The PDK used here is ASAP7 with modified .lib files: the timing, capacitance and power values were changed, while the .lef, .gds and wire RC files are unchanged. All results below are for the modified .lib, and differ from what the original PDK gives.

<file path="config.mk">
export PLATFORM = asap7
export DESIGN_NAME = gh_highway_gen_flat
export DESIGN_NICKNAME = d
export VERILOG_FILES = /design/src/rtl/gh_highway_gen_pkg.sv /design/src/rtl/gh_highway_gen_if.sv /design/src/rtl/gh_highway_gen_timing.sv /design/src/rtl/gh_highway_gen.sv /design/src/flat_wrapper.sv
export SDC_FILE = /design/constraint.sdc
export NUM_CORES = 1
export LEC_CHECK = 0
export BUFFER_PORTS_ARGS = -buffer_cell BUFx2_ASAP7_75t_R
export CAP_MARGIN = 5
export CORE_MARGIN = 1.2
export CORE_UTILIZATION = 55
export CORNER = WC
export CTS_CLUSTER_SIZE = 12
export DETAILED_ROUTE_END_ITERATION = 6
export GPL_ROUTABILITY_DRIVEN = 1
export GPL_TIMING_DRIVEN = 0
export PLACE_DENSITY = 0.81
export SLEW_MARGIN = 20
export SYNTH_ARGS = -nofsm -noshare
export SYNTH_HDL_FRONTEND = slang
export SYNTH_SLANG_ARGS = --single-unit
export TNS_END_PERCENT = 10
export WC_NLDM_LIB_FILES = /design/modified/asap7sc7p5t_AO_RVT_SS_nldm_211120.lib /design/modified/asap7sc7p5t_INVBUF_RVT_SS_nldm_220122.lib /design/modified/asap7sc7p5t_OA_RVT_SS_nldm_211120.lib /design/modified/asap7sc7p5t_SIMPLE_RVT_SS_nldm_211120.lib /design/modified/asap7sc7p5t_SEQ_RVT_SS_nldm_220123.lib
</file>
<file path="constraint.sdc">
# times in ps, capacitances in fF
create_clock -name i_clk -period 2120 [get_ports i_clk]
set_clock_uncertainty 5 [all_clocks]
set_input_delay 212 -clock i_clk [delete_from_list [all_inputs] [get_ports i_clk]]
set_output_delay 212 -clock i_clk [all_outputs]
set_load 2 [all_outputs]
</file>
<file path="src/rtl/gh_highway_gen_pkg.sv">
// rtl/gh_highway_gen_pkg.sv - shared types, lane colours and default raster geometry for the highway generator
package gh_highway_gen_pkg;

  localparam int NUM_LANES = 5;
  localparam int COORD_W   = 12;

  typedef logic [COORD_W-1:0] coord_t;
  typedef logic [23:0]        rgb_t;

  typedef enum logic [2:0] {
    LANE_GREEN  = 3'd0,
    LANE_RED    = 3'd1,
    LANE_YELLOW = 3'd2,
    LANE_BLUE   = 3'd3,
    LANE_ORANGE = 3'd4
  } lane_e;

  localparam rgb_t COLOUR_GREEN  = 24'h00FF00;
  localparam rgb_t COLOUR_RED    = 24'hFF0000;
  localparam rgb_t COLOUR_YELLOW = 24'hFFFF00;
  localparam rgb_t COLOUR_BLUE   = 24'h0000FF;
  localparam rgb_t COLOUR_ORANGE = 24'hFF8000;
  localparam rgb_t BG_COLOUR     = 24'h202020;

  localparam int DEF_H_ACTIVE   = 1280;
  localparam int DEF_H_FP       = 110;
  localparam int DEF_H_SYNC     = 40;
  localparam int DEF_H_BP       = 220;
  localparam int DEF_V_ACTIVE   = 720;
  localparam int DEF_V_FP       = 5;
  localparam int DEF_V_SYNC     = 5;
  localparam int DEF_V_BP       = 20;
  localparam int DEF_LANE_X0    = 400;
  localparam int DEF_LANE_PITCH = 100;
  localparam int DEF_GEM_W      = 80;
  localparam int DEF_GEM_H      = 24;

  function automatic rgb_t lane_colour(input lane_e lane);
    case (lane)
      LANE_GREEN:  lane_colour = COLOUR_GREEN;
      LANE_RED:    lane_colour = COLOUR_RED;
      LANE_YELLOW: lane_colour = COLOUR_YELLOW;
      LANE_BLUE:   lane_colour = COLOUR_BLUE;
      LANE_ORANGE: lane_colour = COLOUR_ORANGE;
      default:     lane_colour = BG_COLOUR;
    endcase
  endfunction

endpackage

</file>
<file path="src/rtl/gh_highway_gen_if.sv">
// rtl/gh_highway_gen_if.sv - note request handshake plus the video stream the fret detectors consume
interface gh_highway_gen_if;
  import gh_highway_gen_pkg::*;

  logic                 note_valid;
  logic [NUM_LANES-1:0] note_mask;
  logic                 note_ready;
  logic                 hsync;
  logic                 vsync;
  logic                 vde;
  logic                 frame_start;
  rgb_t                 rgb;

  // master is the generator (video source, request sink)
  modport master (
    input  note_valid, note_mask,
    output note_ready, hsync, vsync, vde, frame_start, rgb
  );

  modport slave (
    output note_valid, note_mask,
    input  note_ready, hsync, vsync, vde, frame_start, rgb
  );

endinterface

</file>
<file path="src/rtl/gh_highway_gen_timing.sv">
// rtl/gh_highway_gen_timing.sv - gh_video_timing: raster counters, registered sync/VDE decode, frame boundary strobe
module gh_video_timing
  import gh_highway_gen_pkg::*;
#(
  parameter int H_ACTIVE = DEF_H_ACTIVE,
  parameter int H_FP     = DEF_H_FP,
  parameter int H_SYNC   = DEF_H_SYNC,
  parameter int H_BP     = DEF_H_BP,
  parameter int V_ACTIVE = DEF_V_ACTIVE,
  parameter int V_FP     = DEF_V_FP,
  parameter int V_SYNC   = DEF_V_SYNC,
  parameter int V_BP     = DEF_V_BP
) (
  input  logic   i_clk,
  input  logic   i_rst_n,
  output coord_t o_x,
  output coord_t o_y,
  output logic   o_active,
  output logic   o_boundary,
  output logic   o_hsync,
  output logic   o_vsync,
  output logic   o_vde,
  output logic   o_frame_start
);

  localparam int     H_TOTAL  = H_ACTIVE + H_FP + H_SYNC + H_BP;
  localparam int     V_TOTAL  = V_ACTIVE + V_FP + V_SYNC + V_BP;
  localparam coord_t H_LAST   = coord_t'(H_TOTAL - 1);
  localparam coord_t V_LAST   = coord_t'(V_TOTAL - 1);
  localparam coord_t H_ACT    = coord_t'(H_ACTIVE);
  localparam coord_t V_ACT    = coord_t'(V_ACTIVE);
  localparam coord_t HS_START = coord_t'(H_ACTIVE + H_FP);
  localparam coord_t HS_END   = coord_t'(H_ACTIVE + H_FP + H_SYNC);
  localparam coord_t VS_START = coord_t'(V_ACTIVE + V_FP);
  localparam coord_t VS_END   = coord_t'(V_ACTIVE + V_FP + V_SYNC);

  coord_t r_hcnt;
  coord_t r_vcnt;
  logic   r_hsync;
  logic   r_vsync;
  logic   r_vde;
  logic   r_frame_start;

  logic   w_h_last;
  logic   w_v_last;
  logic   w_active;
  logic   w_hsync;
  logic   w_vsync;
  logic   w_first;

  assign w_h_last = (r_hcnt == H_LAST);
  assign w_v_last = (r_vcnt == V_LAST);
  assign w_active = (r_hcnt < H_ACT) && (r_vcnt < V_ACT);
  assign w_hsync  = (r_hcnt >= HS_START) && (r_hcnt < HS_END);
  assign w_vsync  = (r_vcnt >= VS_START) && (r_vcnt < VS_END);
  assign w_first  = (r_hcnt == '0) && (r_vcnt == '0);

  always_ff @(posedge i_clk or negedge i_rst_n) begin
    if (!i_rst_n) begin
      r_hcnt <= '0;
      r_vcnt <= '0;
    end else begin
      r_hcnt <= w_h_last ? '0 : r_hcnt + coord_t'(1);
      if (w_h_last) begin
        r_vcnt <= w_v_last ? '0 : r_vcnt + coord_t'(1);
      end
    end
  end

  // Decoded strobes lag the counters by one cycle, matching the registered pixel colour
  always_ff @(posedge i_clk or negedge i_rst_n) begin
    if (!i_rst_n) begin
      r_hsync       <= 1'b0;
      r_vsync       <= 1'b0;
      r_vde         <= 1'b0;
      r_frame_start <= 1'b0;
    end else begin
      r_hsync       <= w_hsync;
      r_vsync       <= w_vsync;
      r_vde         <= w_active;
      r_frame_start <= w_first;
    end
  end

  assign o_x           = r_hcnt;
  assign o_y           = r_vcnt;
  assign o_active      = w_active;
  assign o_boundary    = w_h_last && w_v_last;
  assign o_hsync       = r_hsync;
  assign o_vsync       = r_vsync;
  assign o_vde         = r_vde;
  assign o_frame_start = r_frame_start;

endmodule

</file>
<file path="src/rtl/gh_highway_gen.sv">
// rtl/gh_highway_gen.sv - five-lane scrolling note highway video source with spawn request slot
module gh_highway_gen
  import gh_highway_gen_pkg::*;
#(
  parameter int H_ACTIVE   = DEF_H_ACTIVE,
  parameter int H_FP       = DEF_H_FP,
  parameter int H_SYNC     = DEF_H_SYNC,
  parameter int H_BP       = DEF_H_BP,
  parameter int V_ACTIVE   = DEF_V_ACTIVE,
  parameter int V_FP       = DEF_V_FP,
  parameter int V_SYNC     = DEF_V_SYNC,
  parameter int V_BP       = DEF_V_BP,
  parameter int LANE_X0    = DEF_LANE_X0,
  parameter int LANE_PITCH = DEF_LANE_PITCH,
  parameter int GEM_W      = DEF_GEM_W,
  parameter int GEM_H      = DEF_GEM_H
) (
  input  logic                 i_clk,
  input  logic                 i_rst_n,
  input  logic                 i_enable,
  input  logic [3:0]           i_speed,
  gh_highway_gen_if.master     bus,
  output logic [NUM_LANES-1:0] o_busy,
  output logic [7:0]           o_dropped
);

  coord_t               w_x;
  coord_t               w_y;
  logic                 w_active;
  logic                 w_boundary;

  logic [NUM_LANES-1:0] r_busy;
  coord_t               r_gem_y [NUM_LANES];
  logic                 r_pend;
  logic [NUM_LANES-1:0] r_pend_mask;
  logic [7:0]           r_dropped;
  rgb_t                 r_rgb;

  logic [NUM_LANES-1:0] w_busy_nx;
  coord_t               w_gem_y_nx [NUM_LANES];
  logic [2:0]           w_drop_inc;
  logic [8:0]           w_drop_sum;
  logic [7:0]           w_dropped_nx;
  logic                 w_accept;
  logic [NUM_LANES-1:0] w_hit;
  rgb_t                 w_pix;

  gh_video_timing #(
    .H_ACTIVE (H_ACTIVE),
    .H_FP     (H_FP),
    .H_SYNC   (H_SYNC),
    .H_BP     (H_BP),
    .V_ACTIVE (V_ACTIVE),
    .V_FP     (V_FP),
    .V_SYNC   (V_SYNC),
    .V_BP     (V_BP)
  ) u_timing (
    .i_clk         (i_clk),
    .i_rst_n       (i_rst_n),
    .o_x           (w_x),
    .o_y           (w_y),
    .o_active      (w_active),
    .o_boundary    (w_boundary),
    .o_hsync       (bus.hsync),
    .o_vsync       (bus.vsync),
    .o_vde         (bus.vde),
    .o_frame_start (bus.frame_start)
  );

  // Ready is gated by reset so every output reads 0 while reset is held
  assign bus.note_ready = i_enable & ~r_pend & i_rst_n;
  assign w_accept       = bus.note_valid & bus.note_ready;

  // Boundary update: advance each lane first, then try the pending spawn on it
  always_comb begin : lane_next
    logic [12:0] y_adv;
    logic        still_busy;
    w_busy_nx  = r_busy;
    w_gem_y_nx = r_gem_y;
    w_drop_inc = '0;
    y_adv      = '0;
    still_busy = 1'b0;
    for (int i = 0; i < NUM_LANES; i++) begin
      y_adv         = {1'b0, r_gem_y[i]} + {9'd0, i_speed};
      still_busy    = r_busy[i] && (y_adv < 13'(V_ACTIVE));
      w_busy_nx[i]  = still_busy;
      if (still_busy) begin
        w_gem_y_nx[i] = y_adv[11:0];
      end
      if (r_pend && r_pend_mask[i]) begin
        if (still_busy) begin
          w_drop_inc = w_drop_inc + 3'd1;
        end else begin
          w_busy_nx[i]  = 1'b1;
          w_gem_y_nx[i] = '0;
        end
      end
    end
  end

  assign w_drop_sum   = {1'b0, r_dropped} + {6'd0, w_drop_inc};
  assign w_dropped_nx = w_drop_sum[8] ? 8'hFF : w_drop_sum[7:0];

  always_ff @(posedge i_clk or negedge i_rst_n) begin
    if (!i_rst_n) begin
      r_busy    <= '0;
      r_dropped <= '0;
      for (int i = 0; i < NUM_LANES; i++) begin
        r_gem_y[i] <= '0;
      end
    end else if (w_boundary) begin
      if (!i_enable) begin
        r_busy <= '0;
      end else begin
        r_busy    <= w_busy_nx;
        r_gem_y   <= w_gem_y_nx;
        r_dropped <= w_dropped_nx;
      end
    end
  end

  // An accept on the boundary cycle lands after the boundary has consumed the slot
  always_ff @(posedge i_clk or negedge i_rst_n) begin
    if (!i_rst_n) begin
      r_pend      <= 1'b0;
      r_pend_mask <= '0;
    end else if (w_accept) begin
      r_pend      <= 1'b1;
      r_pend_mask <= bus.note_mask;
    end else if (w_boundary) begin
      r_pend      <= 1'b0;
    end
  end

  always_comb begin
    w_hit = '0;
    for (int i = 0; i < NUM_LANES; i++) begin
      w_hit[i] = r_busy[i]
              && (w_x >= coord_t'(LANE_X0 + i * LANE_PITCH))
              && (w_x <  coord_t'(LANE_X0 + i * LANE_PITCH + GEM_W))
              && (w_y >= r_gem_y[i])
              && ({1'b0, w_y} < ({1'b0, r_gem_y[i]} + 13'(GEM_H)));
    end
  end

  // Walk downward so the lowest-index lane wins an overlap
  always_comb begin
    w_pix = BG_COLOUR;
    for (int i = NUM_LANES - 1; i >= 0; i--) begin
      if (w_hit[i]) begin
        w_pix = lane_colour(lane_e'(3'(i)));
      end
    end
  end

  always_ff @(posedge i_clk or negedge i_rst_n) begin
    if (!i_rst_n) begin
      r_rgb <= '0;
    end else if (!w_active) begin
      r_rgb <= '0;
    end else begin
      r_rgb <= i_enable ? w_pix : BG_COLOUR;
    end
  end

  assign bus.rgb   = r_rgb;
  assign o_busy    = r_busy;
  assign o_dropped = r_dropped;

endmodule

</file>
<file path="src/flat_wrapper.sv">
// flat-port wrapper written by rule: the top's interface ports become plain ports
module gh_highway_gen_flat import gh_highway_gen_pkg::*;
#(
  parameter int H_ACTIVE   = DEF_H_ACTIVE,
  parameter int H_FP       = DEF_H_FP,
  parameter int H_SYNC     = DEF_H_SYNC,
  parameter int H_BP       = DEF_H_BP,
  parameter int V_ACTIVE   = DEF_V_ACTIVE,
  parameter int V_FP       = DEF_V_FP,
  parameter int V_SYNC     = DEF_V_SYNC,
  parameter int V_BP       = DEF_V_BP,
  parameter int LANE_X0    = DEF_LANE_X0,
  parameter int LANE_PITCH = DEF_LANE_PITCH,
  parameter int GEM_W      = DEF_GEM_W,
  parameter int GEM_H      = DEF_GEM_H
)
  (i_clk, i_rst_n, i_enable, i_speed, o_busy, o_dropped, bus_note_valid, bus_note_mask, bus_note_ready, bus_hsync, bus_vsync, bus_vde, bus_frame_start, bus_rgb);
  gh_highway_gen_if bus_i ();
  input  logic i_clk;
  input  logic i_rst_n;
  input  logic i_enable;
  input  logic [3:0] i_speed;
  output logic [NUM_LANES-1:0] o_busy;
  output logic [7:0] o_dropped;
  input wire logic [$bits(bus_i.note_valid)-1:0] bus_note_valid;
  input wire logic [$bits(bus_i.note_mask)-1:0] bus_note_mask;
  output wire logic [$bits(bus_i.note_ready)-1:0] bus_note_ready;
  output wire logic [$bits(bus_i.hsync)-1:0] bus_hsync;
  output wire logic [$bits(bus_i.vsync)-1:0] bus_vsync;
  output wire logic [$bits(bus_i.vde)-1:0] bus_vde;
  output wire logic [$bits(bus_i.frame_start)-1:0] bus_frame_start;
  output wire logic [$bits(bus_i.rgb)-1:0] bus_rgb;
  assign bus_i.note_valid = bus_note_valid;
  assign bus_i.note_mask = bus_note_mask;
  assign bus_note_ready = bus_i.note_ready;
  assign bus_hsync = bus_i.hsync;
  assign bus_vsync = bus_i.vsync;
  assign bus_vde = bus_i.vde;
  assign bus_frame_start = bus_i.frame_start;
  assign bus_rgb = bus_i.rgb;
  gh_highway_gen #(.H_ACTIVE(H_ACTIVE), .H_FP(H_FP), .H_SYNC(H_SYNC), .H_BP(H_BP), .V_ACTIVE(V_ACTIVE), .V_FP(V_FP), .V_SYNC(V_SYNC), .V_BP(V_BP), .LANE_X0(LANE_X0), .LANE_PITCH(LANE_PITCH), .GEM_W(GEM_W), .GEM_H(GEM_H)) u_core (.i_clk(i_clk), .i_rst_n(i_rst_n), .i_enable(i_enable), .i_speed(i_speed), .bus(bus_i), .o_busy(o_busy), .o_dropped(o_dropped));
endmodule
</file>
<file path="asap7_excerpts/config.mk">
# Some lines of asap7/config.mk
# The design's config.mk overrides what is set with ?=.
export DONT_USE_CELLS          = *x1p*_ASAP7* *xp*_ASAP7*
export DONT_USE_CELLS          += SDF* ICG*
export IO_PLACER_H             ?= M4
export IO_PLACER_V             ?= M5
export PLACE_DENSITY ?= 0.60
export MIN_ROUTING_LAYER       ?= M2
export MIN_CLK_ROUTING_LAYER   ?= M4
export MAX_ROUTING_LAYER       ?= M7
</file>
<file path="asap7_excerpts/tech.lef">
# Some lines of asap7/lef/asap7_tech_1x_201209.lef
LAYER M1
  TYPE ROUTING ;
  DIRECTION VERTICAL ;
  PITCH 0.036 ;
  WIDTH 0.018 ;
END M1
LAYER M2
  TYPE ROUTING ;
  DIRECTION HORIZONTAL ;
  WIDTH 0.018 ;
  PITCH 0.045 0.036 ;
END M2
LAYER M3
  TYPE ROUTING ;
  DIRECTION VERTICAL ;
  PITCH 0.036 ;
  WIDTH 0.018 ;
END M3
LAYER M4
  TYPE ROUTING ;
  DIRECTION HORIZONTAL ;
  PITCH 0.048 ;
  WIDTH 0.024 ;
END M4
LAYER M5
  TYPE ROUTING ;
  DIRECTION VERTICAL ;
  PITCH 0.048 ;
  WIDTH 0.024 ;
END M5
LAYER M6
  TYPE ROUTING ;
  DIRECTION HORIZONTAL ;
  PITCH 0.064 ;
  WIDTH 0.032 ;
END M6
LAYER M7
  TYPE ROUTING ;
  DIRECTION VERTICAL ;
  PITCH 0.064 ;
  WIDTH 0.032 ;
  TYPE ROUTING ;
  DIRECTION VERTICAL ;
END M7
# Some lines of asap7/lef/asap7sc7p5t_28_R_1x_220121a.lef
SITE asap7sc7p5t
  CLASS CORE ;
  SIZE 0.054 BY 0.270 ;
END asap7sc7p5t
</file>
<file path="asap7_excerpts/setRC.tcl">
# Some lines of asap7/setRC.tcl
# Resistance in kohm and capacitance in fF, per um of wire. Final timing uses extracted values instead.
set_layer_rc -layer M2 -resistance 4.62311E-02 -capacitance 1.84542E-01
set_layer_rc -layer M3 -resistance 3.63251E-02 -capacitance 1.53955E-01
set_layer_rc -layer M4 -resistance 2.03083E-02 -capacitance 1.89434E-01
set_layer_rc -layer M5 -resistance 1.93005E-02 -capacitance 1.71593E-01
set_layer_rc -layer M6 -resistance 1.18619E-02 -capacitance 1.76146E-01
set_layer_rc -layer M7 -resistance 1.25311E-02 -capacitance 1.47030E-01
set_wire_rc -signal -resistance 3.23151E-02 -capacitance 1.73323E-01
set_wire_rc -clock -resistance 5.13971E-02 -capacitance 1.44549E-01
</file>
<file path="asap7_excerpts/modified/cells.lib">
/* Modified .lib (not the original ASAP7 values) */
/* An excerpt, not the whole library; the values are the modified ones that the flow read. It holds,
   for a selection of cell families, the type with the most total area after synthesis of the first
   run. Some cells of the worst setup path after layout of the first run are included. Some of that
   path's arcs have their delay table, with only the index points near the path's slews and loads.
   Of an arc's conditions, only those that set its delay on the path are kept. The other tables are
   samples, cut to their first index points. Units and nominal conditions, the same in each file,
   are given once. Everything else is left out. */
/* /design/modified/asap7sc7p5t_AO_RVT_SS_nldm_211120.lib (modified) */
library (asap7sc7p5t_AO_RVT_SS_nldm_211120) {
  delay_model : table_lookup;
  capacitive_load_unit (1,ff);
  leakage_power_unit : "1pW";
  time_unit : "1ps";
  voltage_unit : "1V";
  nom_voltage : 0.63;
  lu_table_template (delay_template_7x7_x1) {
    variable_1 : input_net_transition;
    variable_2 : total_output_net_capacitance;
  }
  power_lut_template (power_template_7x7_x1) {
    variable_1 : input_transition_time;
    variable_2 : total_output_net_capacitance;
  }
  cell (AO21x1_ASAP7_75t_R) {
    area : 0.08748;
    leakage_power () {
      value : 1388.15;
    }
    pin (Y) {
      direction : output;
      function : "(A1 * A2) + (B)";
      internal_power () {
        related_pin : "B";
        when : "(!A1 * !A2)";
        rise_power (power_template_7x7_x1) {
          index_1 ("5, 10");
          index_2 ("0.72, 1.44");
          values ( \
            "0.111466, 0.115123", \
            "0.108237, 0.112035" \
          );
        }
      }
    }
    pin (A1) {
      direction : input;
      capacitance : 0.571102;
    }
    pin (A2) {
      direction : input;
      capacitance : 0.58636;
    }
    pin (B) {
      direction : input;
      capacitance : 0.587347;
    }
  }
  cell (AOI21x1_ASAP7_75t_R) {
    area : 0.11664;
    pin (Y) {
      direction : output;
      function : "(!A1 * !B) + (!A2 * !B)";
      timing () {
        related_pin : "B";
        timing_sense : negative_unate;
        timing_type : combinational;
        when : "(A1 * !A2)";
        cell_rise (delay_template_7x7_x1) {
          index_1 ("20, 40, 80");
          index_2 ("0.36, 0.72");
          values ( \
            "32.2555, 36.8157", \
            "40.4657, 46.4844", \
            "50.6246, 58.7811" \
          );
        }
      }
    }
    pin (A1) {
      direction : input;
      capacitance : 1.14269;
    }
    pin (A2) {
      direction : input;
      capacitance : 0.982741;
    }
    pin (B) {
      direction : input;
      capacitance : 1.18365;
    }
  }
}
/* /design/modified/asap7sc7p5t_INVBUF_RVT_SS_nldm_220122.lib (modified) */
library (asap7sc7p5t_INVBUF_RVT_SS_nldm_211120) {
  lu_table_template (delay_template_7x7_x1) {
    variable_1 : input_net_transition;
    variable_2 : total_output_net_capacitance;
  }
  cell (BUFx2_ASAP7_75t_R) {
    area : 0.0729;
    leakage_power () {
      value : 1376.71;
    }
    pin (Y) {
      direction : output;
      function : "A";
      timing () {
        related_pin : "A";
        timing_sense : positive_unate;
        timing_type : combinational;
        cell_fall (delay_template_7x7_x1) {
          index_1 ("5, 10, 20, 40");
          index_2 ("1.44, 2.88, 5.76, 11.52, 23.04");
          values ( \
            "31.8437, 37.1879, 46.2724, 62.9034, 95.2153", \
            "33.7435, 39.0706, 48.168, 64.8158, 97.1261", \
            "37.9022, 43.248, 52.3333, 69.0106, 101.354", \
            "45.9876, 51.3423, 60.3914, 76.8958, 109.164" \
          );
        }
      }
    }
    pin (A) {
      direction : input;
      capacitance : 0.612865;
    }
  }
  cell (INVx1_ASAP7_75t_R) {
    area : 0.04374;
    leakage_power () {
      value : 742.516;
    }
    pin (Y) {
      direction : output;
      function : "!A";
      timing () {
        related_pin : "A";
        timing_sense : negative_unate;
        timing_type : combinational;
        cell_fall (delay_template_7x7_x1) {
          index_1 ("80, 160, 320");
          index_2 ("0.72, 1.44, 2.88");
          values ( \
            "29.554, 39.351, 53.7139", \
            "39.9931, 53.5212, 73.3127", \
            "53.5304, 72.5899, 100.398" \
          );
        }
      }
    }
    pin (A) {
      direction : input;
      capacitance : 0.601917;
    }
  }
}
/* /design/modified/asap7sc7p5t_OA_RVT_SS_nldm_211120.lib (modified) */
library (asap7sc7p5t_OA_RVT_SS_nldm_211120) {
  lu_table_template (delay_template_7x7_x1) {
    variable_1 : input_net_transition;
    variable_2 : total_output_net_capacitance;
  }
  cell (OA21x2_ASAP7_75t_R) {
    area : 0.10206;
    leakage_power () {
      value : 2795.16;
    }
    pin (Y) {
      direction : output;
      function : "(A1 * B) + (A2 * B)";
      timing () {
        related_pin : "A1";
        timing_sense : positive_unate;
        timing_type : combinational;
        cell_rise (delay_template_7x7_x1) {
          index_1 ("5, 10, 20");
          index_2 ("1.44, 2.88");
          values ( \
            "36.8407, 43.9194", \
            "38.7086, 45.7971", \
            "42.9205, 49.9751" \
          );
        }
      }
    }
    pin (A1) {
      direction : input;
      capacitance : 0.482225;
    }
    pin (A2) {
      direction : input;
      capacitance : 0.510349;
    }
    pin (B) {
      direction : input;
      capacitance : 0.499712;
    }
  }
}
/* /design/modified/asap7sc7p5t_SIMPLE_RVT_SS_nldm_211120.lib (modified) */
library (asap7sc7p5t_SIMPLE_RVT_SS_nldm_211120) {
  lu_table_template (delay_template_7x7_x1) {
    variable_1 : input_net_transition;
    variable_2 : total_output_net_capacitance;
  }
  power_lut_template (power_template_7x7_x1) {
    variable_1 : input_transition_time;
    variable_2 : total_output_net_capacitance;
  }
  cell (AND2x2_ASAP7_75t_R) {
    area : 0.08748;
    leakage_power () {
      value : 2303.63;
    }
    pin (Y) {
      direction : output;
      function : "(A * B)";
      timing () {
        related_pin : "A";
        timing_sense : positive_unate;
        timing_type : combinational;
        cell_rise (delay_template_7x7_x1) {
          index_1 ("160, 320");
          index_2 ("1.44, 2.88");
          values ( \
            "103.144, 114.507", \
            "129.414, 141.825" \
          );
        }
      }
    }
    pin (A) {
      direction : input;
      capacitance : 0.483296;
    }
    pin (B) {
      direction : input;
      capacitance : 0.529619;
    }
  }
  cell (FAx1_ASAP7_75t_R) {
    area : 0.20412;
    pin (CON) {
      direction : output;
      function : "(!A * !B) + (!A * !CI) + (!B * !CI)";
      timing () {
        related_pin : "CI";
        timing_sense : negative_unate;
        timing_type : combinational;
        when : "(A * !B)";
        cell_fall (delay_template_7x7_x1) {
          index_1 ("40, 80");
          index_2 ("1.44, 2.88");
          values ( \
            "55.0922, 73.2391", \
            "72.6631, 93.7007" \
          );
        }
      }
    }
    pin (SN) {
      direction : output;
      function : "(A * B * !CI) + (A * !B * CI) + (!A * B * CI) + (!A * !B * !CI)";
    }
    pin (A) {
      direction : input;
      capacitance : 1.73186;
    }
    pin (B) {
      direction : input;
      capacitance : 1.89496;
    }
    pin (CI) {
      direction : input;
      capacitance : 1.43798;
    }
  }
  cell (MAJx2_ASAP7_75t_R) {
    area : 0.13122;
    leakage_power () {
      value : 1856.55;
    }
    pin (Y) {
      direction : output;
      function : "(A * B) + (A * C) + (B * C)";
    }
    pin (A) {
      direction : input;
      capacitance : 0.572556;
    }
    pin (B) {
      direction : input;
      capacitance : 1.07762;
    }
    pin (C) {
      direction : input;
      capacitance : 0.9091;
    }
  }
  cell (NAND2x1_ASAP7_75t_R) {
    area : 0.08748;
    leakage_power () {
      value : 683.333;
    }
    pin (Y) {
      direction : output;
      function : "(!A) + (!B)";
      timing () {
        related_pin : "A";
        timing_sense : negative_unate;
        timing_type : combinational;
        cell_fall (delay_template_7x7_x1) {
          index_1 ("40, 80, 160");
          index_2 ("0.72, 1.44, 2.88, 5.76");
          values ( \
            "23.4577, 28.7098, 38.0279, 54.528", \
            "29.8569, 36.7948, 48.2318, 67.3373", \
            "36.953, 46.896, 62.3555, 86.6092" \
          );
        }
      }
    }
    pin (A) {
      direction : input;
      capacitance : 0.813911;
    }
    pin (B) {
      direction : input;
      capacitance : 0.813511;
    }
  }
  cell (NOR2x1_ASAP7_75t_R) {
    area : 0.08748;
    leakage_power () {
      value : 987.347;
    }
    pin (Y) {
      direction : output;
      function : "(!A * !B)";
      timing () {
        related_pin : "B";
        timing_sense : negative_unate;
        timing_type : combinational;
        cell_rise (delay_template_7x7_x1) {
          index_1 ("80, 160, 320");
          index_2 ("0.72, 1.44, 2.88, 5.76");
          values ( \
            "31.0079, 41.227, 57.9036, 83.355", \
            "37.6956, 51.6359, 73.8599, 107.644", \
            "44.5699, 62.8363, 92.6542, 137.026" \
          );
        }
      }
    }
    pin (A) {
      direction : input;
      capacitance : 0.911999;
    }
    pin (B) {
      direction : input;
      capacitance : 0.926984;
    }
  }
  cell (OR3x1_ASAP7_75t_R) {
    area : 0.08748;
    leakage_power () {
      value : 1297.88;
    }
    pin (Y) {
      direction : output;
      function : "(A) + (B) + (C)";
      timing () {
        related_pin : "C";
        timing_sense : positive_unate;
        timing_type : combinational;
        cell_rise (delay_template_7x7_x1) {
          index_1 ("40, 80");
          index_2 ("0.72, 1.44, 2.88");
          values ( \
            "33.9123, 39.1878, 49.2801", \
            "42.8488, 48.1721, 58.2802" \
          );
        }
      }
    }
    pin (A) {
      direction : input;
      capacitance : 0.560163;
    }
    pin (B) {
      direction : input;
      capacitance : 0.521121;
    }
    pin (C) {
      direction : input;
      capacitance : 0.521652;
    }
  }
  cell (TIEHIx1_ASAP7_75t_R) {
    area : 0.04374;
    leakage_power () {
      value : 1.68149;
    }
    pin (H) {
      direction : output;
      function : "1";
    }
  }
  cell (XNOR2x2_ASAP7_75t_R) {
    area : 0.16038;
    leakage_power () {
      value : 3476.76;
    }
    pin (Y) {
      direction : output;
      function : "(A * B) + (!A * !B)";
      timing () {
        related_pin : "A";
        timing_sense : positive_unate;
        timing_type : combinational;
        when : "B";
        cell_rise (delay_template_7x7_x1) {
          index_1 ("5, 10, 20");
          index_2 ("1.44, 2.88");
          values ( \
            "42.8604, 50.7704", \
            "44.6392, 52.5519", \
            "48.1449, 56.0431" \
          );
        }
      }
      internal_power () {
        related_pin : "B";
        when : "!A";
        rise_power (power_template_7x7_x1) {
          index_1 ("5, 10");
          index_2 ("1.44, 2.88");
          values ( \
            "0.550336, 0.558188", \
            "0.5453, 0.552986" \
          );
        }
      }
    }
    pin (A) {
      direction : input;
      capacitance : 0.820994;
    }
    pin (B) {
      direction : input;
      capacitance : 0.7815;
    }
  }
}
/* /design/modified/asap7sc7p5t_SEQ_RVT_SS_nldm_220123.lib (modified) */
library (asap7sc7p5t_SEQ_RVT_SS_nldm_220123) {
  lu_table_template (delay_template_7x7) {
    variable_1 : input_net_transition;
    variable_2 : total_output_net_capacitance;
  }
  power_lut_template (passive_power_template_7x1) {
    variable_1 : input_transition_time;
  }
  cell (DFFASRHQNx1_ASAP7_75t_R) {
    area : 0.37908;
    leakage_power () {
      value : 3684.04;
    }
    pin (QN) {
      direction : output;
      function : "IQN";
      timing () {
        related_pin : "CLK";
        timing_sense : non_unate;
        timing_type : rising_edge;
        cell_rise (delay_template_7x7) {
          index_1 ("5, 10");
          index_2 ("0.72, 1.44");
          values ( \
            "77.6734, 86.0482", \
            "79.5707, 87.9606" \
          );
        }
      }
    }
    pin (CLK) {
      direction : input;
      capacitance : 0.47304;
      internal_power () {
        when : "(!D * !RESETN * !SETN * !QN)";
        rise_power (passive_power_template_7x1) {
          index_1 ("5, 10");
          values ( \
            "0.314157, 0.31183" \
          );
        }
      }
    }
    pin (D) {
      direction : input;
      capacitance : 0.575314;
    }
    pin (RESETN) {
      direction : input;
      capacitance : 0.767387;
    }
    pin (SETN) {
      direction : input;
      capacitance : 1.11879;
    }
    ff (IQN,IQNN) {
      clear : "!SETN";
      clocked_on : "CLK";
      next_state : "!D";
      preset : "!RESETN";
    }
  }
}
</file>
(results with the modified .lib)
Cells and area after synthesis of the first run, for the excerpt's cell types.
Instances and area: DFFASRHQNx1 (number 114, total area 43.215 sq um); AO21x1 (number 77, total area 6.736 sq um); XNOR2x2 (number 42, total area 6.736 sq um); AND2x2 (number 60, total area 5.249 sq um); INVx1 (number 120, total area 5.249 sq um); OR3x1 (number 49, total area 4.287 sq um); OA21x2 (number 40, total area 4.082 sq um); BUFx2 (number 55, total area 4.010 sq um); NAND2x1 (number 44, total area 3.849 sq um); NOR2x1 (number 44, total area 3.849 sq um); MAJx2 (number 25, total area 3.280 sq um); FAx1 (number 13, total area 2.654 sq um); AOI21x1 (number 10, total area 1.166 sq um); TIEHIx1 (number 1, total area 0.044 sq um); other types (38) (number 357, total area 44.775 sq um); total (number 1051, total area 139.181 sq um).

Slew, load and delay along the final worst setup path of the first run. With extracted wires. A load is pins plus wire; the timer also models wire resistance, so a delay can differ from the table's value at that load.

Path type: input to register. Input arrival: 212.0 ps.

Arc by arc: BUFx2 (arc A -> Y, edges fall -> fall, input wire delay 0.0 ps, input slew 0.1 ps, fanout 3, output load 2.26 fF, cell delay 33.0 ps); BUFx2 (arc A -> Y, edges fall -> fall, input wire delay 0.1 ps, input slew 22.0 ps, fanout 10, output load 8.28 fF, cell delay 59.7 ps); AND2x2 (arc B -> Y, edges fall -> fall, input wire delay 1.3 ps, input slew 58.5 ps, fanout 1, output load 1.67 fF, cell delay 87.0 ps); FAx1 (arc CI -> CON, edges fall -> rise, input wire delay 0.2 ps, input slew 32.8 ps, fanout 1, output load 0.64 fF, cell delay 50.2 ps); INVx1 (arc A -> Y, edges rise -> fall, input wire delay 0.0 ps, input slew 89.7 ps, fanout 1, output load 1.51 fF, cell delay 41.7 ps); FAx1 (arc CI -> CON, edges fall -> rise, input wire delay 0.1 ps, input slew 44.7 ps, fanout 1, output load 0.90 fF, cell delay 60.2 ps); INVx1 (arc A -> Y, edges rise -> fall, input wire delay 0.1 ps, input slew 92.6 ps, fanout 1, output load 1.50 fF, cell delay 42.2 ps); FAx1 (arc CI -> CON, edges fall -> rise, input wire delay 0.1 ps, input slew 45.2 ps, fanout 2, output load 2.02 fF, cell delay 81.6 ps); AND3x1 (arc C -> Y, edges rise -> rise, input wire delay 0.4 ps, input slew 132.3 ps, fanout 1, output load 0.81 fF, cell delay 100.8 ps); OR3x1 (arc C -> Y, edges rise -> rise, input wire delay 0.1 ps, input slew 44.0 ps, fanout 1, output load 0.76 fF, cell delay 35.1 ps); AO21x1 (arc A2 -> Y, edges rise -> rise, input wire delay 0.1 ps, input slew 18.6 ps, fanout 1, output load 1.42 fF, cell delay 63.8 ps); AND4x1 (arc D -> Y, edges rise -> rise, input wire delay 0.2 ps, input slew 54.3 ps, fanout 7, output load 7.23 fF, cell delay 182.3 ps); AND2x2 (arc A -> Y, edges rise -> rise, input wire delay 0.6 ps, input slew 217.6 ps, fanout 1, output load 2.08 fF, cell delay 117.7 ps); FAx1 (arc CI -> SN, edges rise -> fall, input wire delay 0.4 ps, input slew 52.3 ps, fanout 3, output load 2.75 fF, cell delay 188.6 ps); NOR2x1 (arc B -> Y, edges fall -> rise, input wire delay 0.3 ps, input slew 192.8 ps, fanout 1, output load 1.47 fF, cell delay 54.5 ps); FAx1 (arc CI -> CON, edges rise -> fall, input wire delay 0.1 ps, input slew 79.0 ps, fanout 1, output load 1.53 fF, cell delay 73.6 ps); FAx1 (arc CI -> CON, edges fall -> rise, input wire delay 0.1 ps, input slew 83.7 ps, fanout 2, output load 1.48 fF, cell delay 88.6 ps); NAND2x1 (arc A -> Y, edges rise -> fall, input wire delay 0.0 ps, input slew 121.7 ps, fanout 3, output load 2.24 fF, cell delay 49.5 ps); OR4x1 (arc D -> Y, edges fall -> fall, input wire delay 0.1 ps, input slew 62.1 ps, fanout 3, output load 2.93 fF, cell delay 87.5 ps); AND2x2 (arc B -> Y, edges fall -> fall, input wire delay 0.3 ps, input slew 49.5 ps, fanout 1, output load 1.20 fF, cell delay 79.5 ps); AOI21x1 (arc B -> Y, edges fall -> rise, input wire delay 0.0 ps, input slew 31.4 ps, fanout 1, output load 0.66 fF, cell delay 41.4 ps).

Arrival: 1835.5 ps. Required time: 2218.0 ps. Path slack: 382.5 ps.

(results with the modified .lib)
==> results of run 1 <==
-- sequential cells by signal, summed over array words and instances (netlist names) --
register,cells
u_core.o_dropped,8
u_core.u_timing.o_x,12
u_core.r_gem_y,60
u_core.bus.rgb,7
u_core.u_timing.o_frame_start,1
u_core.u_timing.o_hsync,1
u_core.r_pend_mask,5
u_core.u_timing.o_vsync,1
u_core.r_pend,1
u_core.o_busy,5
u_core.u_timing.o_y,12
u_core.u_timing.o_vde,1
-- worst max path at each step --
stage                    start             endpoint  slack [ps]  cells after the start
floorplan           i_speed[0]  u_core.o_dropped[6]         471                     18
global placement    i_speed[0]  u_core.o_dropped[6]         251                     21
finish              i_speed[0]  u_core.o_dropped[6]         383                     21
CTS                 i_speed[0]  u_core.o_dropped[6]         390                     21
detailed placement  i_speed[0]  u_core.o_dropped[6]         238                     21
global route        i_speed[0]  u_core.o_dropped[6]         318                     21
-- synth_stat cells (26+ instances only) --
master	n	area, sq um
INVx1	120	5.249
DFFASRHQNx1	114	43.22
AO21x1	77	6.736
AND2x2	60	5.249
BUFx2	55	4.010
OR3x1	49	4.287
NAND2x1	44	3.849
NOR2x1	44	3.849
AND3x1	42	3.674
XNOR2x2	42	6.736
OA21x2	40	4.082
OA211x2	31	3.616
OAI21x1	27	3.149
OR2x2	26	2.274
-- per-stage QoR --
step / area, sq um / total power, mW
after CTS: 158.1 / 0.1236
after global placement: 151.4 / 0.06743
final: 158.1 / 0.1234
after detailed placement: 152.6 / 0.06785
after global routing: 158.1 / 0.1262
after floorplan: 144.1 / 0.06458
-- area by class of cell --
class                           instances  area share (%)
Sequential cell                       114           27.33
Buffer                                 73           4.066
Tie cell                              114           3.154
Timing Repair Buffer                   57           3.237
Tap cell                              116           2.139
Multi-Input combinational cell        740           53.17
Clock buffer                           24           3.015
Inverter                              123           3.430
Clock inverter                          8          0.4610
-- power breakdown --
group / internal (mW) / switching (mW) / total [mW]
sequential: 0.0518 / 0.00158 / 0.0536
combinational: 0.00505 / 0.00651 / 0.0132
clock: 0.0318 / 0.0248 / 0.0567
-- critical path: stages --
cell     delay [ps]
BUFx2            33
BUFx2            60
AND2x2           87
FAx1             50
INVx1            42
FAx1             60
INVx1            42
FAx1             82
AND3x1          101
OR3x1            35
AO21x1           64
AND4x1          182
AND2x2          118
FAx1            189
NOR2x1           54
FAx1             74
FAx1             89
NAND2x1          49
OR4x1            88
AND2x2           80
AOI21x1          41
-- per-layer routing --
| metal | routed length, um | vias to the layer above | share of wire [%] |
|---|---|---|---|
| M1 | - | 3929 | - |
| M2 | 1091 | 6007 | 35 |
| M3 | 1524 | 757 | 49 |
| M4 | 396 | 60 | 13 |
| M5 | 70 | 0 | 2.3 |
| M6 | 0 | 0 | 0 |
| M7 | 0 | - | 0 |
-- kinds of logic after synthesis --
logic type / count (synthesis) / share of synthesized area (%)
AO/OA/AOI/OAI: 295 / 25.52
XOR/XNOR: 60 / 6.935
adder cells (fa/ha/maj): 38 / 4.264
buffers and inverters: 196 / 8.517
flip-flops: 114 / 31.05
other: 1 / 0.03143
AND/OR/NAND/NOR: 347 / 23.69
==> metrics.yaml, run 1 <==
placement:
  place_congestion: 0.5965
  dpl.cell_count: 1337
  place_ws_ps: 237.7
  dp_hpwl_um: 2418
  port_buffers: 54
final_layout:
  drive_gt1_share_pct: 37.11
  n_fill_cell: 1311
  regArea_sq_um: 43.22
  utilization_pct: 63.82
  mostFrequentLayoutCells: "INVx1 (120), DFFASRHQNx1 (114), TIEHIx1 (114)"
  multi_input_area_sq_um: 84.07
  synthToLayoutAreaGrowth_pct: 13.61
  final_cells: 1369
  layout_commonest_cell: "INVx1"
  antennaDiodeCount: 0
  final_nets: 1266
grt:
  m2_usage_pct: 25.49
  grt_busiest_layer: "M2"
  grt_overflow: 0
  grt.m4_usage_pct: 3.758
  grtUsageTotal_pct: 11.07
  grt_pass1_vias: 9493
  grt_pass1_wl_um: 4884
  m3_usage_pct: 22.48
  grt_max_degree: 37
drt:
  vias: 10753
  wl_per_cell_um: 2.251
  vias_per_cell: 7.855
  ant_nets: 0
  dr.first_iter.drc_count: 234
  route.detailed.drc: 0
  routed_wl_um: 3082
  firstDrtPassIters: 4
yosys:
  ys.flop_type: "DFFASRHQNx1"
  synth_area_sq_um: 139.2
  syn_inst: 1051
  ys_warn_count: 1
  synth-seq-area-share_pct: 31.05
  synth-seq-cells: 114
  ys_types: 52
  async_flop_share_pct: 100.0
  avgSynthCellArea_sq_um: 0.1324
cts:
  post-cts-setup-buffer-count: 0
  cts_tree: "done"
  cts_inserted_buffers: 17
  htree_levels: 4
  insertion_delay_ps: 159
  cts_root_buf: "BUFx4"
  clockBufferDepth: 2
  clk_pin_slew_ps: 29
  cts.sink_count: 114
  ctsHoldBuffers: 0
  cts_resized: 0
run_status:
  status: "finished, final reports clean"
sta:
  finalMaxSlewViolations: 0
  final_hold_viol_count: 0
  final.period_utilization_pct: 81.96
  rsz0062_at_grt: "no"
  worstMarginPinSlew_ps: 217.6
  fin_ws_ps: 382.5
  finalSetupViolations: 0
  tns_ps: 0
  fmax_mhz: 575.5
  fin_hold_ws_ps: 49.26
  min_period_ps: 1737
  relSlewSlack_pct: 32.00
floorplan:
  core_sq_um: 247.8
  die_y_um: 18.31
  dieArea_sq_um: 335.1
  rows: 58
  start_util_pct: 56.17
  dieWidth_um: 18.31
  ios: 55
worst_setup_path:
  critPathMaxFanout: 10
  critPathKind: "in -> reg"
  r2r_cells: 20
  start_kind: "input pin"
  crit_arrival_ps: 1836
  worstPathRequired_ps: 2218
  cp-end-kind: "flip-flop"
  rr_startpoint: "u_core.r_gem_y[0]"
  reg2reg_slack_ps: 427
  rr_endpoint: "u_core.o_dropped[6]"
pwr:
  ir_drop_mv: 0.5184
  power.density_nw_per_um2: 780.6
  p_leak_nw: 1912
min_path:
  min_path_type: "in -> async"
job:
  drv_cap: 0
No activity file was read; power rests on OpenSTA's default activity.
==> run 2: changes to the inputs <==
==> constraint.sdc (replaced) <==
# times in ps, capacitances in fF
create_clock -name i_clk -period 1720 [get_ports i_clk]
set_clock_uncertainty 5 [all_clocks]
set_input_delay 172 -clock i_clk [delete_from_list [all_inputs] [get_ports i_clk]]
set_output_delay 172 -clock i_clk [all_outputs]
set_load 2 [all_outputs]
(results with the modified .lib)
==> run 2 against run 1 <==
Net effect:
- non-clock buffer count is 2 higher
- global-route usage stayed put
- die area unchanged
- final cell count up 0.15%
- combinational power up 20%
- first-iteration DRC count increased by 15%
- critical path depth up 1
- clock power rose by 23%
==> metrics.yaml, run 2 (synthesis gave the netlist of run 1 again) <==
grt:
  m2_usage_pct: 25.49  # unchanged
  grt_overflow: 0  # unchanged
  grt.m4_usage_pct: 3.758  # unchanged
  grt_pass1_wl_um: 4884  # unchanged
  grtUsageTotal_pct: 11.07  # unchanged
  grt_pass1_vias: 9493  # unchanged
  grt_busiest_layer: "M2"  # unchanged
  grt_max_degree: 37  # unchanged
  m3_usage_pct: 22.48  # unchanged
final_layout:
  top_register: "u_core.r_gem_y"  # unchanged
  n_fill_cell: 1309  # was 1311
  antennaDiodeCount: 0  # unchanged
  final_nets: 1268  # was 1266
  final_cells: 1371  # was 1369
  largest_reg_flops: 60  # unchanged
  mostFrequentLayoutCells: "INVx1 (120), DFFASRHQNx1 (114), TIEHIx1 (114)"  # unchanged
  utilization_pct: 63.88  # was 63.82%
  drive_gt1_share_pct: 37.21  # was 37.11%
  synthToLayoutAreaGrowth_pct: 13.71  # was 13.61%
  layout_commonest_cell: "INVx1"  # unchanged
cts:
  cts_tree: "done"  # unchanged
  insertion_delay_ps: 160  # was 159 ps
  cts_root_buf: "BUFx4"  # unchanged
  cts_resized: 0  # unchanged
  cts.sink_count: 114  # unchanged
  htree_levels: 4  # unchanged
  clockBufferDepth: 2  # unchanged
  clk_pin_slew_ps: 30  # was 29 ps
  cts_inserted_buffers: 17  # unchanged
placement:
  place_ws_ps: -122.3  # was 237.7 ps
  port_buffers: 54  # unchanged
  dp_hpwl_um: 2418  # unchanged
  dpl.cell_count: 1337  # unchanged
  place_congestion: 0.5965  # unchanged
floorplan:
  die_y_um: 18.31  # unchanged
  dieWidth_um: 18.31  # unchanged
  dieArea_sq_um: 335.1  # unchanged
  rows: 58  # unchanged
  start_util_pct: 56.17  # unchanged
  ios: 55  # unchanged
  core_sq_um: 247.8  # unchanged
sta:
  fin_ws_ps: 93.63  # was 382.5 ps
  worstMarginPinSlew_ps: 222.0  # was 217.6 ps
  finalMaxSlewViolations: 0  # unchanged
  relSlewSlack_pct: 30.62  # was 32.00%
  final.period_utilization_pct: 94.56
  fin_hold_ws_ps: 6.994  # was 49.26 ps
  fmax_mhz: 614.9
  finalSetupViolations: 0  # unchanged
  rsz0062_at_grt: "no"  # unchanged
  final_hold_viol_count: 0  # unchanged
  min_period_ps: 1626
worst_setup_path:
  critPathMaxFanout: 10  # unchanged
  reg2reg_slack_ps: 99  # was 427 ps
  rr_endpoint: "u_core.o_dropped[6]"  # unchanged
  r2r_cells: 21  # was 20
  rr_startpoint: "u_core.r_gem_y[0]"  # unchanged
  worstPathRequired_ps: 1818  # was 2218 ps
  critPathKind: "in -> reg"  # unchanged
  crit_arrival_ps: 1725  # was 1836 ps
  cp-end-kind: "flip-flop"  # unchanged
  startpoint: "i_speed[0]"  # unchanged
  start_kind: "input pin"  # unchanged
pwr:
  power.density_nw_per_um2: 959.3  # was 780.6 nW/um^2
  ir_drop_mv: 0.6356  # was 0.5184 mV
  p_leak_nw: 1914  # was 1912 nW
drt:
  route.detailed.drc: 0  # unchanged
  firstDrtPassIters: 4  # unchanged
  vias: 10792  # was 10753
  dr.first_iter.drc_count: 270  # was 234
  vias_per_cell: 7.872  # was 7.855
  ant_nets: 0  # unchanged
  routed_wl_um: 3088  # was 3082 um
  wl_per_cell_um: 2.252  # was 2.251 um
run_status:
  status: "finished, final reports clean"  # unchanged
job:
  drv_cap: 0  # unchanged
min_path:
  min_path_type: "in -> async"  # unchanged
-- run 2: cell types whose count changed in the layout (fill, tap and decap cells not counted) --
cell	delta
BUFx2	+2
-- run 2: routing by layer --
metal  routed length [um]  up-vias  share of wire, %
M4                    399       70                13
M7                      0        -                 0
M6                      0        0                 0
M5                     66        0               2.1
M2                   1085     6000                35
M1                      -     3933                 -
M3                   1536      789                50
-- run 2: area by class of cell --
cell class / instances / area [sq um] / area share [%]
Buffer: 73 / 6.430 / 4.063
Clock buffer: 24 / 4.768 / 3.012
Clock inverter: 8 / 0.7290 / 0.4606
Inverter: 123 / 5.424 / 3.427
Multi-Input combinational cell: 740 / 84.07 / 53.12
Sequential cell: 114 / 43.22 / 27.31
Tap cell: 116 / 3.383 / 2.137
Tie cell: 114 / 4.986 / 3.151
Timing Repair Buffer: 59 / 5.263 / 3.326
-- run 2: per-stage QoR --
step	area, sq um	TNS (ps)	power [mW]
after global routing	158.3	0	0.1551
after detailed placement	152.6	-575.8	0.08320
final	158.3	0	0.1518
after CTS	158.1	0	0.1519
after floorplan	144.1	0	0.07919
after global placement	151.4	-488.7	0.08269
-- run 2: critical path: stages --
cell and delay [ps]:
BUFx2 33, BUFx2 60, AND2x2 87, FAx1 50, INVx1 42, FAx1 59
INVx1 42, FAx1 82, AND3x1 101, OR3x1 35, AO21x1 63, AND4x1 184
AND2x2 123, FAx1 101, BUFx2 55, NOR2x1 27, FAx1 59, FAx1 87
NAND2x1 49, OR4x1 88, AND2x2 80, AOI21x1 41
-- run 2: power by group --
part           switching (mW)  leakage, nW  internal (mW)  total (mW)
sequential            0.00197          234         0.0638      0.0660
combinational         0.00801         1590        0.00622      0.0158
clock                  0.0307         84.4         0.0392      0.0700
total                  0.0406         1910          0.109       0.152
-- run 2: worst max-delay path by stage --
stage          cells past startpoint                  end  slack (ps)
2_1_floorplan                     18  u_core.o_dropped[6]         111
6_report                          22  u_core.o_dropped[6]          94
5_1_grt                           21  u_core.o_dropped[6]          37
3_5_place_dp                      21  u_core.o_dropped[6]        -122
4_1_cts                           21  u_core.o_dropped[6]          30
3_3_place_gp                      21  u_core.o_dropped[6]        -109
-- run 2: timing repair --
| action | 4_1_cts | 5_1_grt |
|---|---|---|
| endpoints found under the setup margin | 0 | 4 |
| hold buffers | 0 | 0 |
| hold endpoints to repair | 0 | 0 |
| setup buffers | 0 | 2 |
==> run 3: changes to the inputs <==
--- a/config.mk
+++ b/config.mk
@@ -7,6 +7,7 @@
 export LEC_CHECK = 0
 export BUFFER_PORTS_ARGS = -buffer_cell BUFx2_ASAP7_75t_R
 export CAP_MARGIN = 5
+export CORE_ASPECT_RATIO = 1.25
 export CORE_MARGIN = 1.2
 export CORE_UTILIZATION = 55
 export CORNER = WC
(results with the modified .lib)
==> run 3 against run 2 <==
Net effect:
- non-clock buffer count decreased by 1
- design area about the same
- register-to-register slack worse by 9 ps
- wire length fell by 0.42%
- sequential share of layout area is essentially flat
- die area rose by 0.15%
- core utilization down 0.19 points
- critical path depth decreased by 2
- setup slack worse by 3.7 ps
- via count shrank 1.8%
- global-route usage increased by 0.065 points
- largest cell class unchanged
==> metrics.yaml, run 3 (synthesis gave the netlist of run 1 again) <==
cts:
  clk_pin_slew_ps: 28  # was 30 ps
  clockBufferDepth: 2  # unchanged
  cts.sink_count: 114  # unchanged
  cts_inserted_buffers: 17  # unchanged
  htree_levels: 4  # unchanged
  cts_tree: "done"  # unchanged
  cts_root_buf: "BUFx4"  # unchanged
  insertion_delay_ps: 161  # was 160 ps
drt:
  route.m3.wl_um: 1687  # was 1536 um
  m4_length_um: 295  # was 399 um
  vias_per_cell: 7.660  # was 7.872
  routed_wl_um: 3075  # was 3088 um
  route.detailed.drc: 0  # unchanged
  vias: 10601  # was 10792
  ant_nets: 0  # unchanged
  maxUsedRoutingLayer: "M5"  # unchanged
  wl_per_cell_um: 2.222  # was 2.252 um
  dr.first_iter.drc_count: 309  # was 270
  m2Wirelength_um: 1019  # was 1085 um
  firstDrtPassIters: 4  # unchanged
floorplan:
  dieWidth_um: 16.63  # was 18.31 um
  rows: 65  # was 58
  start_util_pct: 56.05  # was 56.17%
  core_sq_um: 248.3  # was 247.8 sq um
  dieArea_sq_um: 335.6  # was 335.1 sq um
  ios: 55  # unchanged
  die_y_um: 20.19  # was 18.31 um
worst_setup_path:
  r2r_cells: 20  # was 21
  rr_endpoint: "u_core.o_dropped[6]"  # unchanged
  crit_cells: 20  # was 22
  cp-end-kind: "flip-flop"  # unchanged
  critPathMaxFanout: 4  # was 10
  reg2reg_slack_ps: 90  # was 99 ps
  crit_chain: "INVx1, NAND2x1, FAx1, NAND2x1, AO221x1, AND3x1, AOI211x1, OAI21x1, AND4x1, FAx1, INVx1, FAx1, BUFx2, NOR2x1, FAx1, FAx1, NAND2x1, OR4x1, AND2x2, AOI21x1"  # was BUFx2, BUFx2, AND2x2, FAx1, INVx1, FAx1, INVx1, FAx1, AND3x1, OR3x1, AO21x1, AND4x1, AND2x2, FAx1, BUFx2, NOR2x1, FAx1, FAx1, NAND2x1, OR4x1, AND2x2, AOI21x1
  rr_startpoint: "u_core.r_gem_y[24]"  # was u_core.r_gem_y[0]
  slowest_delay_ps: 130  # was 184 ps
  crit_family: "simple AND/OR/NAND/NOR gates"  # unchanged
  worstPathRequired_ps: 1829  # was 1818 ps
  path_buf_inv: 3  # was 5
  slowest_stage: "FAx1"  # was AND4x1
  crit_top_cell: "FAx1"  # unchanged
  start_kind: "flip-flop"  # was input pin
  crit_arrival_ps: 1739  # was 1725 ps
  critPathKind: "reg -> reg"  # was in -> reg
pwr:
  p_int_mw: 0.1083  # was 0.1093 mW
  pwr-share-comb_pct: 10.5  # was 10.4%
  power.density_nw_per_um2: 939.1  # was 959.3 nW/um^2
  p_leak_nw: 1903  # was 1914 nW
  swShare_pct: 25.81  # was 26.77%
  clock_power_share_pct: 45.0  # was 46.1%
  net-switching-power_mw: 0.03832  # was 0.04065 mW
  p_seq_share_pct: 44.4  # was 43.5%
  power_mw: 0.1485  # was 0.1518 mW
  ir_drop_mv: 0.5204  # was 0.6356 mV
run_status:
  status: "finished, final reports clean"  # unchanged
placement:
  dpl.cell_count: 1350  # was 1337
  place_congestion: 0.6170  # was 0.5965
  dp_hpwl_um: 2442  # was 2418 um
  port_buffers: 54  # unchanged
  place_ws_ps: -97.98  # was -122.3 ps
sta:
  finalSetupViolations: 0  # unchanged
  relSlewSlack_pct: 35.83  # was 30.62%
  worstMarginPinSlew_ps: 205.3  # was 222.0 ps
  fmax_mhz: 613.5  # was 614.9 MHz
  fin_ws_ps: 89.91  # was 93.63 ps
  final.period_utilization_pct: 94.77  # was 94.56%
  tns_ps: 0  # unchanged
  final_hold_viol_count: 0  # unchanged
  rsz0062_at_grt: "no"  # unchanged
  min_period_ps: 1630  # was 1626 ps
  finalMaxSlewViolations: 0  # unchanged
grt:
  grtUsageTotal_pct: 11.13  # was 11.07%
  grt_pass1_vias: 9400  # was 9493
  grt_pass1_wl_um: 4847  # was 4884 um
  grt_max_degree: 49  # was 37
  grt_overflow: 0  # unchanged
final_layout:
  antennaDiodeCount: 0  # unchanged
  final_cells: 1384  # was 1371
  top_register: "u_core.r_gem_y"  # unchanged
  layout_commonest_cell: "INVx1"  # unchanged
  largest_reg_flops: 60  # unchanged
  regArea_sq_um: 43.22  # unchanged
  drive_gt1_share_pct: 37.00  # was 37.21%
  multi_input_area_sq_um: 84.07  # unchanged
  n_fill_cell: 1306  # was 1309
  final_nets: 1267  # was 1268
  mostFrequentLayoutCells: "INVx1 (122), DFFASRHQNx1 (114), TIEHIx1 (114)"  # was INVx1 (120), DFFASRHQNx1 (114), TIEHIx1 (114)
  utilization_pct: 63.69  # was 63.88%
  synthToLayoutAreaGrowth_pct: 13.62  # was 13.71%
min_path:
  min_path_type: "in -> async"  # unchanged
job:
  drv_cap: 0  # unchanged
## run 3: how the worst max path moves through the flow
stage                     endpoint          startpoint  slack (ps)
6_report       u_core.o_dropped[6]  u_core.r_gem_y[24]          90
5_1_grt        u_core.o_dropped[6]  u_core.r_gem_y[24]          30
4_1_cts        u_core.o_dropped[6]  u_core.r_gem_y[24]          47
3_5_place_dp   u_core.o_dropped[6]          i_speed[0]         -98
3_3_place_gp   u_core.o_dropped[6]          i_speed[0]         -78
2_1_floorplan  u_core.o_dropped[6]          i_speed[0]         111
## run 3: cell type report
class,count,share of cell area (%)
buffer,73,4.066
sequential,114,27.33
clock buffer,24,2.996
timing repair buffer,58,3.126
inverter,123,3.430
multi-input combinational,740,53.16
tap,130,2.397
clock inverter,8,0.3411
tie,114,3.153
## run 3: timing repair
item	in CTS	in global routing
endpoints found under the setup margin	0	3
gates resized for setup	0	0
endpoints found under the hold margin	0	0
hold buffers	0	0
setup buffers	0	2
## run 3: layer usage
metal,up-vias,global-route usage (%)
M1,3930,-
M2,5970,23.54
M3,636,24.76
M4,65,2.593
M5,0,2.858
M6,0,0
M7,-,0
## run 3: power groups by stage
stage / clock (mW) / sequential [mW] / combinational [mW]
final: 0.0669 / 0.0660 / 0.0156
after global routing: 0.0700 / 0.0661 / 0.0164
after CTS: 0.0673 / 0.0660 / 0.0155
after floorplan: 0 / 0.0672 / 0.0120
after global placement: 0 / 0.0678 / 0.0148
after detailed placement: 0 / 0.0675 / 0.0155
## run 3: worst register-to-register path: stages (launching register included)
cell         delay [ps]
DFFASRHQNx1          92
INVx1                36
NAND2x1              52
FAx1                 96
NAND2x1              46
AO221x1             101
AND3x1              109
AOI211x1             90
OAI21x1              54
AND4x1              121
FAx1                130
INVx1                41
FAx1                123
BUFx2                55
NOR2x1               28
FAx1                 59
FAx1                 86
NAND2x1              51
OR4x1                88
AND2x2               79
AOI21x1              41
## run 3: through the flow
step | instance area, sq um | hold WS [ps]
6_report | 158.1 | 20.10
5_1_grt | 158.1 | 11.17
4_1_cts | 158.0 | 17.90
3_5_place_dp | 152.7 | 87.48
3_3_place_gp | 151.9 | 85.10
2_1_floorplan | 144.1 | 82.95
